==> src/rtl/count_event_fifo.sv <==
// Watches the upstream saturating counter and queues every value change as an event
// {value, timestamp} in a show-ahead FIFO; events lost to a full FIFO set a sticky ovf.
module count_event_fifo #(
   parameter int unsigned DEPTH = 4,
   parameter int unsigned TS_W  = 8
) (
   input  logic                      clk,
   input  logic                      rst,
   input  logic [3:0]                count_in,
   output logic                      evt_valid,
   input  logic                      evt_ready,
   output logic [3:0]                evt_value,
   output logic [TS_W-1:0]           evt_stamp,
   output logic                      evt_term,
   output logic [$clog2(DEPTH):0]    level,
   output logic                      ovf
);

   localparam int unsigned   AW         = $clog2(DEPTH);
   localparam int unsigned   LW         = AW + 1;
   localparam logic [LW-1:0] FULL_LEVEL = LW'(DEPTH);
   localparam logic [3:0]    TERM_VALUE = 4'd12;

   logic [TS_W-1:0] ts_q;
   logic [3:0]      prev_q;
   logic [AW-1:0]   wr_ptr_q;
   logic [AW-1:0]   rd_ptr_q;
   logic [LW-1:0]   level_q;
   logic [LW-1:0]   level_d;
   logic            ovf_q;

   logic [3:0]      mem_value [DEPTH];
   logic [TS_W-1:0] mem_stamp [DEPTH];

   logic push_req;
   logic pop;
   logic push;

   // A pop on the same edge frees the slot, so a full FIFO still accepts the push.
   always_comb begin
      push_req = (count_in != prev_q);
      pop      = (level_q != '0) & evt_ready;
      push     = push_req & ((level_q != FULL_LEVEL) | pop);
   end

   always_comb begin
      level_d = level_q;
      case ({push, pop})
         2'b10:   level_d = level_q + LW'(1);
         2'b01:   level_d = level_q - LW'(1);
         default: level_d = level_q;
      endcase
   end

   always_ff @(posedge clk or negedge rst) begin
      if (!rst) begin
         ts_q     <= '0;
         prev_q   <= 4'h0;
         wr_ptr_q <= '0;
         rd_ptr_q <= '0;
         level_q  <= '0;
         ovf_q    <= 1'b0;
      end else begin
         ts_q    <= ts_q + TS_W'(1);
         prev_q  <= count_in;
         level_q <= level_d;
         ovf_q   <= ovf_q | (push_req & ~push);
         if (push) begin
            wr_ptr_q <= wr_ptr_q + AW'(1);
         end
         if (pop) begin
            rd_ptr_q <= rd_ptr_q + AW'(1);
         end
      end
   end

   // Storage carries no reset; validity is tracked solely by level_q.
   always_ff @(posedge clk) begin
      if (push) begin
         mem_value[wr_ptr_q] <= count_in;
         mem_stamp[wr_ptr_q] <= ts_q;
      end
   end

   assign evt_valid = (level_q != '0);
   assign evt_value = mem_value[rd_ptr_q];
   assign evt_stamp = mem_stamp[rd_ptr_q];
   assign evt_term  = (mem_value[rd_ptr_q] == TERM_VALUE);
   assign level     = level_q;
   assign ovf       = ovf_q;

endmodule

==> config.mk <==
export PLATFORM = asap7
export DESIGN_NAME = count_event_fifo
export DESIGN_NICKNAME = d
export VERILOG_FILES = /design/src/rtl/count_event_fifo.sv
export SDC_FILE = /design/constraint.sdc
export NUM_CORES = 1
export LEC_CHECK = 0
export ABC_AREA = 1
export CORE_UTILIZATION = 50
export CORNER = WC
export CTS_CLUSTER_DIAMETER = 30
export DETAILED_ROUTE_END_ITERATION = 12
export DONT_BUFFER_PORTS = 1
export GPL_ROUTABILITY_DRIVEN = 0
export PLACE_DENSITY = 0.68
export SYNTH_ARGS = -nofsm -noshare
export SYNTH_HDL_FRONTEND = slang
export SYNTH_SLANG_ARGS = --single-unit
==> constraint.sdc <==
# times in ps, capacitances in fF
create_clock -name clk -period 440 [get_ports clk]
set_input_delay 88 -clock clk [delete_from_list [all_inputs] [get_ports clk]]
set_output_delay 88 -clock clk [all_outputs]
set_load 2 [all_outputs]
==> results of run 1 <==
==> flip-flops by register name (all words and copies together), names as in the netlist <==
signal and count:
ts_q 8, prev_q 4, rd_ptr_q 2, level 3, wr_ptr_q 2, mem_stamp 32, ovf 1, mem_value 16
==> final cells by class <==
type	count	area, um2
well taps	72	2.10
inverters	22	1.04
flip-flops and latches	68	21.6
fillers	514	40.7
tie cells	20	0.875
clock inverters	2	0.175
clock buffers	14	2.11
repair buffers	37	3.51
multi-input cells	211	22.9
==> cell usage in the layout, fill, tap and decap left out, drive strengths merged <==
cell,Yosys,final
NAND2,68,68
OAI21,55,55
BUF,20,51
DFFHQN,48,48
AO21,41,41
INV,22,24
DFFASRHQN,20,20
TIEHI,1,20
XOR2,17,17
NOR2,14,14
XNOR2,4,4
AND3,4,4
OAI22,2,2
AND2,2,2
NOR3,1,1
AND4,1,1
AOI21,1,1
NAND3,1,1
==> layer usage <==
metal	vias to the layer above	routed length, um	track usage
M7	-	0	0
M6	0	0	0
M5	0	29	0.0358
M4	27	63	0.0262
M3	113	365	0.142
M2	1500	288	0.158
M1	1103	-	-
==> power by group through the flow <==
stage	Combinational (mW)	Sequential [mW]	Clock (mW)
after floorplan	0.306	0.277	0
after global placement	0.327	0.279	0
after detailed placement	0.330	0.280	0
after CTS	0.352	0.274	0.128
after global routing	0.370	0.278	0.133
final	0.349	0.274	0.127
==> final timing paths <==
| path | from | end | slack [ps] | depth (start not counted) |
|---|---|---|---|---|
| worst max-delay path | rd_ptr_q[1]$_DFFE_PN0P_ | evt_term | -64 | 5 |
| worst min-delay path | evt_ready | rd_ptr_q[1]$_DFFE_PN0P_ | 19 | 2 |
| worst max register to register | level[0]$_DFFE_PN0P_ | mem_value[3][3]$_DFFE_PP_ | 14 | 8 |
| worst min register to register | mem_stamp[1][7]$_DFFE_PP_ | mem_stamp[1][7]$_DFFE_PP_ | 74 | 1 |
| max in group asynchronous | rst | prev_q[3]$_DFF_PN0_ | 374 | 2 |
| min in group asynchronous | rst | ts_q[5]$_DFF_PN0_ | 21 | 2 |
==> logic make-up (layout without fill, tap and decap cells) <==
family                 Yosys count  after routing  synth area share
flip-flops                      68             68             0.446
AND/OR/NAND/NOR                 91             91             0.187
other                            1             20          0.000905
AO/OA/AOI/OAI                   99             99             0.215
buffers and inverters           42             75            0.0790
XOR/XNOR                        21             21            0.0709
==> what timing repair did <==
| item | 4_1_cts | 5_1_grt |
|---|---|---|
| pin swaps | 3 | 0 |
| setup buffers | 6 | 1 |
| gates resized for setup | 12 | 1 |
| endpoints found under the hold margin | 40 | 1 |
| hold buffers | 10 | 1 |
| endpoints found under the setup margin | 14 | 14 |
| cloned | 1 | 0 |
==> stage by stage <==
stage	setup slack [ps]	instances	hold slack (ps)	power, mW	cell area (um2)
after global routing	-88.4	446	7.04	0.782	54.3
final	-64.4	446	18.8	0.751	54.3
after detailed placement	5.00	411	60.6	0.610	50.3
after floorplan	13.4	341	59.8	0.582	49.2
after global placement	16.2	411	60.7	0.606	50.3
after CTS	-71.1	444	2.99	0.755	54.2
==> worst max-delay path, stage by stage, from the launching register on <==
cell and delay, ps:
DFFASRHQNx1 116, INVx2 43, AO21x1 42, AO21x1 36, NAND2x1 22, AND4x1 59
==> impl_metrics.toml, run 1 <==
[power]
clkPwrFrac = 0.170
combPwrFrac = 0.465
p_int_uw = 460
vdd_drop_max_mv = 3.98
seqPwrFrac = 0.365
p_leak_nw = 578
powerDensity_nw_per_um2 = 13800
sw_frac_of_total = 0.386
power_switching_uw = 290

[route]
drc = 0
wl_per_cell_um = 1.67
via_count = 2743
viasPerCell = 6.15
drt_first_iter_violations = 56
postRouteAntennaNets = 0
dr.pass1.iters = 2
drt_wl_total_um = 746

[global_route]
grt_pass1_wl_um = 1240
grt_use_total = 0.0734
grt_pass1_vias = 2641
grt_max_degree = 25
grt_overflow = 0

[synthesis]
synthMostInstantiatedCell = "OAI21x1"
ys_warn_count = 1
synth_area_leader_cell = "DFFHQNx1"
synth.avg_cell_area_um2 = 0.150
synth_common_cells = "OAI21x1, NAND2x1, DFFHQNx1, AO21x1"
ys_top_cells_by_area = "DFFHQNx1, DFFASRHQNx1, OAI21x1, NAND2x1, AO21x1"
yosysSeqAreaShare = 0.446
ys_types = 23
synth.top_cell.area_share = 0.290
synth.ff_latch_count = 68
postSynth.asyncResetShare = 0.294
synth.cell_area_um2 = 48.3
synth_flop_cell = "DFFHQNx1"
postSynthCellCount = 322

[min_path]
hp-class = "input port to register"

[outcome]
violations = "negative setup slack"
status = "finished, violations left"

[clock_tree]
clock_path_buffers = 2
clk_latency_ps = 100
cts.htree.levels = 3
path_clk_slew_ps = 52
cts_tree = "done"
numCtsBuffers = 9
cts-root-buf = "BUFx2"
cts.sinks = 68

[final_layout]
drive_gt1_frac = 0.251
num_antenna_cells = 0
nets = 376
final_util = 0.572
area_delta_synth_final_pct = 12.4

[placed_design]
hpwl_um = 512
port_buffers = 0

[sta]
finalCritPeriodShare = 1.15
finalClockSkew_ps = 9.33
worst_slew_pin_slew_ps = 138
period_needed_ps = 504
rsz0062_at_grt = "yes"
setup_violations = 13
setup_slack_ps = -64.4
finalSetupTns_ps = -658
maxSlewViolCount = 0
fmax_mhz = 1980
hold_viol = 0
slew_headroom = 0.569

[setup_path]
cp.arrival_ps = 416
crit_type = "register to output pin"
worstPathRequired_ps = 352
cp-end-kind = "output pin"
crit_fanout = 8
startpoint_type = "register"

[floorplan]
fp.dieW_um = 11.8
die_area_um2 = 140
die_h_um = 11.8
start_util = 0.509
core-area_um2 = 95.0
io_pins = 25
row_count = 36

[run]
cap_viol_max_count = 0
(Power assumes the default switching activity.)
==> inputs of run 2 (changes only) <==
Settings changed: CELL_PAD_IN_SITES_DETAIL_PLACEMENT from default to 1, CELL_PAD_IN_SITES_GLOBAL_PLACEMENT from default to 2, CORE_UTILIZATION 50 to 44, CTS_CLUSTER_DIAMETER 30 to 8, PLACE_DENSITY 0.68 to default, PLACE_DENSITY_LB_ADDON from default to 0.1.
==> impl_metrics.toml, run 2 (synthesis results as in run 1) <==
[floorplan]
fp.dieW_um = 12.5
start_util = 0.452
die_h_um = 12.5
core-area_um2 = 107
die_area_um2 = 156
row_count = 38
io_pins = 25

[outcome]
violations = "negative setup slack"
status = "finished, violations left"

[route]
wl_m4_um = 39
dr.pass1.iters = 2
drc = 0
wl_m2_um = 354
wl_per_cell_um = 1.71
drt_wl_total_um = 780
wl_m3_um = 358
via_count = 2720
postRouteAntennaNets = 0
drt_first_iter_violations = 46
viasPerCell = 5.98

[setup_path]
crit_type = "register to output pin"
cp.arrival_ps = 407
startpoint_type = "register"
critPathMaxStageDelay_ps = 120
crit_fanout = 6
path_buf_inv = 2
cp_cell_sequence = "INVx2 > BUFx2 > NOR2x1 > OAI22x1 > AND4x1"
worstPathRequired_ps = 352
slowest_stage = "DFFASRHQNx1"
cp-end-kind = "output pin"
cp_top_family = "flip-flops"

[clock_tree]
numCtsBuffers = 9
cts-root-buf = "BUFx2"
clk_latency_ps = 96
cts.htree.levels = 3
cts.sinks = 68
cts_tree = "done"
path_clk_slew_ps = 53
clock_path_buffers = 2

[placed_design]
post-place-ws_ps = 21.5
port_buffers = 0
place_inst = 417
hpwl_um = 572

[power]
powerDensity_nw_per_um2 = 13200
p_leak_nw = 567
vdd_drop_max_mv = 4.00
finalPower_uw = 716

[sta]
period_needed_ps = 495
finalCritPeriodShare = 1.12
setup_violations = 13
worst_slew_pin_slew_ps = 138
finalClockSkew_ps = 8.69
setup_slack_ps = -54.5
hold_viol = 0
rsz0062_at_grt = "yes"
maxSlewViolCount = 0
slew_headroom = 0.568
fmax_mhz = 2020
holdWs_ps = 19.0

[run]
cap_viol_max_count = 0

[final_layout]
regMostFlops = "mem_stamp"
num_antenna_cells = 0
nets = 381
area_delta_synth_final_pct = 11.9
largest_reg_flops = 32
layout_commonest_cell = "OAI21x1"
top_regs = "mem_stamp x32, mem_value x16, ts_q x8"
stdcell_count = 455
final_cell_mix = "OAI21x1, NAND2x1, DFFHQNx1, AO21x1, BUFx2"
drive_gt1_frac = 0.261

[global_route]
grt_use_total = 0.0688
grt_pass1_vias = 2685
grt_pass1_wl_um = 1300
grt_overflow = 0
grt_max_degree = 25

[min_path]
hp-class = "input port to register"
-- run 2: changes by cell type in the layout (fill, tap and decap cells not counted) --
cell	before	now
BUFx10	2	1
BUFx2	30	33
BUFx24	2	0
BUFx3	6	7
BUFx4f	0	4
INVx1	17	16
INVx2	5	6
NOR2x1	11	12
NOR2x2	3	2
-- run 2: final cells by class --
class                      instances  area (um2)
clock inverter                     2       0.175
tie                               20       0.875
fill                             701        52.8
inverter                          22        1.05
multi-input combinational        211        22.9
timing repair buffer              42        3.98
sequential                        68        21.6
clock buffer                      14        1.34
tap                               76        2.22
-- run 2: worst register-to-register path, stage by stage (launching register included) --
cell,delay [ps]
DFFASRHQNx1,115
NAND2x2,38
NOR3x1,31
AOI21x1,47
NAND2x2,33
NOR2x2,43
BUFx6f,53
NAND2x1,23
OAI21x1,14
-- run 2: final timing paths --
path / from / endpoint / slack, ps / depth (start not counted)
max: rd_ptr_q[1]$_DFFE_PN0P_ / evt_term / -55 / 5
min: evt_ready / rd_ptr_q[1]$_DFFE_PN0P_ / 19 / 2
max reg2reg: level[0]$_DFFE_PN0P_ / mem_stamp[3][5]$_DFFE_PP_ / 23 / 8
min reg2reg: mem_stamp[1][4]$_DFFE_PP_ / mem_stamp[1][4]$_DFFE_PP_ / 74 / 1
max in group asynchronous: rst / prev_q[0]$_DFF_PN0_ / 374 / 2
min in group asynchronous: rst / ts_q[0]$_DFF_PN0_ / 24 / 2
-- run 2: routing by layer --
layer,part of all wire,up-vias,global-route usage
M7,0,-,0
M6,0,0,0
M5,0.035,0,0.0311
M4,0.050,27,0.0188
M3,0.46,64,0.127
M2,0.45,1517,0.162
M1,-,1112,-
-- run 2: what timing repair did --
action,CTS,global route
setup buffers,9,2
pin swaps,8,8
endpoints found under the hold margin,40,1
resized for setup,11,5
endpoints found under the setup margin,13,14
hold buffers,10,1
cloned,0,0
-- run 2: per-stage QoR --
step                      instance area (um2)  TNS [ps]  utilization
after floorplan                          49.2         0            -
after global placement                   50.6         0        0.473
after detailed placement                 50.6         0        0.473
after CTS                                53.8      -611        0.503
after global routing                     54.1      -793        0.506
final                                    54.1      -499        0.506
-- run 2: power breakdown --
group / switching, mW / leakage [nW] / internal [mW]
Combinational: 0.195 / 353 / 0.157
Clock: 0.0509 / 23.6 / 0.0395
Sequential: 0.0408 / 190 / 0.233
Total: 0.286 / 567 / 0.429
==> inputs of run 3 (changes only) <==
Settings changed: CTS_BUF_LIST from default to BUFx16f_ASAP7_75t_R.
==> impl_metrics.toml, run 3 (synthesis results as in run 1) <==
[clock_tree]
path_clk_slew_ps = 15
cts.htree.levels = 3
cts.sinks = 68
clock_path_buffers = 2
cts_tree = "done"
cts-root-buf = "BUFx16f"
numCtsBuffers = 9
clk_latency_ps = 64

[floorplan]
row_count = 38
die_h_um = 12.5
io_pins = 25
die_area_um2 = 156
fp.dieW_um = 12.5
core-area_um2 = 107
start_util = 0.452

[sta]
hold_viol = 0
setup_slack_ps = -10.8
finalClockSkew_ps = 3.84
rsz0062_at_grt = "yes"
fmax_mhz = 2220
finalSetupTns_ps = -11.2
finalCritPeriodShare = 1.02
maxSlewViolCount = 0
worst_slew_pin_slew_ps = 141
setup_violations = 2
period_needed_ps = 451
slew_headroom = 0.560

[final_layout]
top_regs = "mem_stamp x32, mem_value x16, ts_q x8"
num_antenna_cells = 0
regMostFlops = "mem_stamp"
layout_commonest_cell = "OAI21x1"
stdcell_count = 449
final_cell_mix = "OAI21x1, NAND2x1, DFFHQNx1, AO21x1"
drive_gt1_frac = 0.241
largest_reg_flops = 32
nets = 375
area_delta_synth_final_pct = 14.8

[min_path]
min_from = "count_in[0]"
hold_path_depth = 1
hp-class = "input port to register"
whs_endpoint = "prev_q[0]$_DFF_PN0_"

[route]
drc = 0
dr.pass1.iters = 3
viasPerCell = 5.97
via_count = 2679
postRouteAntennaNets = 0
drt_first_iter_violations = 63
wl_per_cell_um = 1.72
drt_wl_total_um = 774

[setup_path]
cp_cell_sequence = "BUFx6f > BUFx4f > AO21x1 > NAND2x1 > AND4x1"
crit_type = "register to output pin"
path_buf_inv = 2
critPathMaxStageDelay_ps = 108
cp_top_family = "flip-flops"
r2r.worst_path.cells = 8
slowest_stage = "DFFASRHQNx1"
cp-end-kind = "output pin"
reg2reg_slack_ps = 22
startpoint_type = "register"
cp.arrival_ps = 363
worstPathRequired_ps = 352
crit_fanout = 5
r2r_start = "level[1]$_DFFE_PN0P_"
reg2reg_to = "level[0]$_DFFE_PN0P_"

[outcome]
status = "finished, violations left"
violations = "negative setup slack"

[global_route]
grt_overflow = 0
grt_max_degree = 25
grt_pass1_wl_um = 1290
grt_pass1_vias = 2643
grt_use_total = 0.0681

[placed_design]
place_inst = 417
hpwl_um = 572
port_buffers = 0

[power]
powerDensity_nw_per_um2 = 14500
vdd_drop_max_mv = 5.17
p_leak_nw = 606

[run]
cap_viol_max_count = 0
## run 3: changes by cell type in the layout (fill, tap and decap cells not counted)
| cell | delta |
|---|---|
| BUFx4f | -1 |
| BUFx16f | +9 |
| BUFx2 | -15 |
| INVx2 | +2 |
| BUFx3 | -2 |
| BUFx10 | -1 |
| INVx1 | +3 |
| BUFx8 | -1 |
## run 3: stage by stage
step	utilization	cell area [um2]	total power [mW]	worst slack (ps)	hold WS (ps)
after global routing	0.519	55.5	0.838	-20.7	23.3
after detailed placement	0.473	50.6	0.613	21.5	60.5
after CTS	0.516	55.2	0.808	-13.9	24.2
after global placement	0.473	50.6	0.609	29.9	60.5
final	0.519	55.5	0.803	-10.8	26.6
after floorplan	-	49.2	0.582	13.4	59.8
## run 3: area by class of cell
type	instances	area (um2)
Clock buffer	9	2.89
Clock inverter	7	0.452
Fill cell	678	51.5
Inverter	22	1.02
Multi-Input combinational cell	211	22.9
Sequential cell	68	21.6
Tap cell	76	2.22
Tie cell	20	0.875
Timing Repair Buffer	36	3.56
## run 3: layer usage
layer / track usage / vias up / wire length [um]
M2: 0.161 / 1495 / 352
M4: 0.0196 / 24 / 40
M7: 0 / - / 0
M5: 0.0317 / 0 / 28
M3: 0.124 / 60 / 353
M1: - / 1100 / -
M6: 0 / 0 / 0
## run 3: how the worst max path moves through the flow
stage | end | slack [ps] | from | depth (start not counted)
2_1_floorplan | level[0]$_DFFE_PN0P_ | 13 | level[1]$_DFFE_PN0P_ | 8
3_5_place_dp | level[0]$_DFFE_PN0P_ | 22 | level[1]$_DFFE_PN0P_ | 8
6_report | evt_term | -11 | rd_ptr_q[1]$_DFFE_PN0P_ | 5
5_1_grt | evt_term | -21 | rd_ptr_q[1]$_DFFE_PN0P_ | 5
3_3_place_gp | level[0]$_DFFE_PN0P_ | 30 | level[1]$_DFFE_PN0P_ | 8
4_1_cts | evt_term | -14 | rd_ptr_q[1]$_DFFE_PN0P_ | 5
## run 3: repair_timing
| item | CTS | global route |
|---|---|---|
| hold buffers | 5 | 0 |
| setup endpoints to repair | 12 | 9 |
| setup buffers | 9 | 2 |
| hold endpoints to repair | 24 | 0 |
| pin swaps | 5 | 9 |
| gates resized for setup | 11 | 2 |
| cloned | 0 | 0 |
## run 3: power by group
group / switching, mW / internal, mW / total, mW
logic: 0.193 / 0.156 / 0.349
clock network: 0.0636 / 0.113 / 0.177
registers: 0.0408 / 0.236 / 0.277
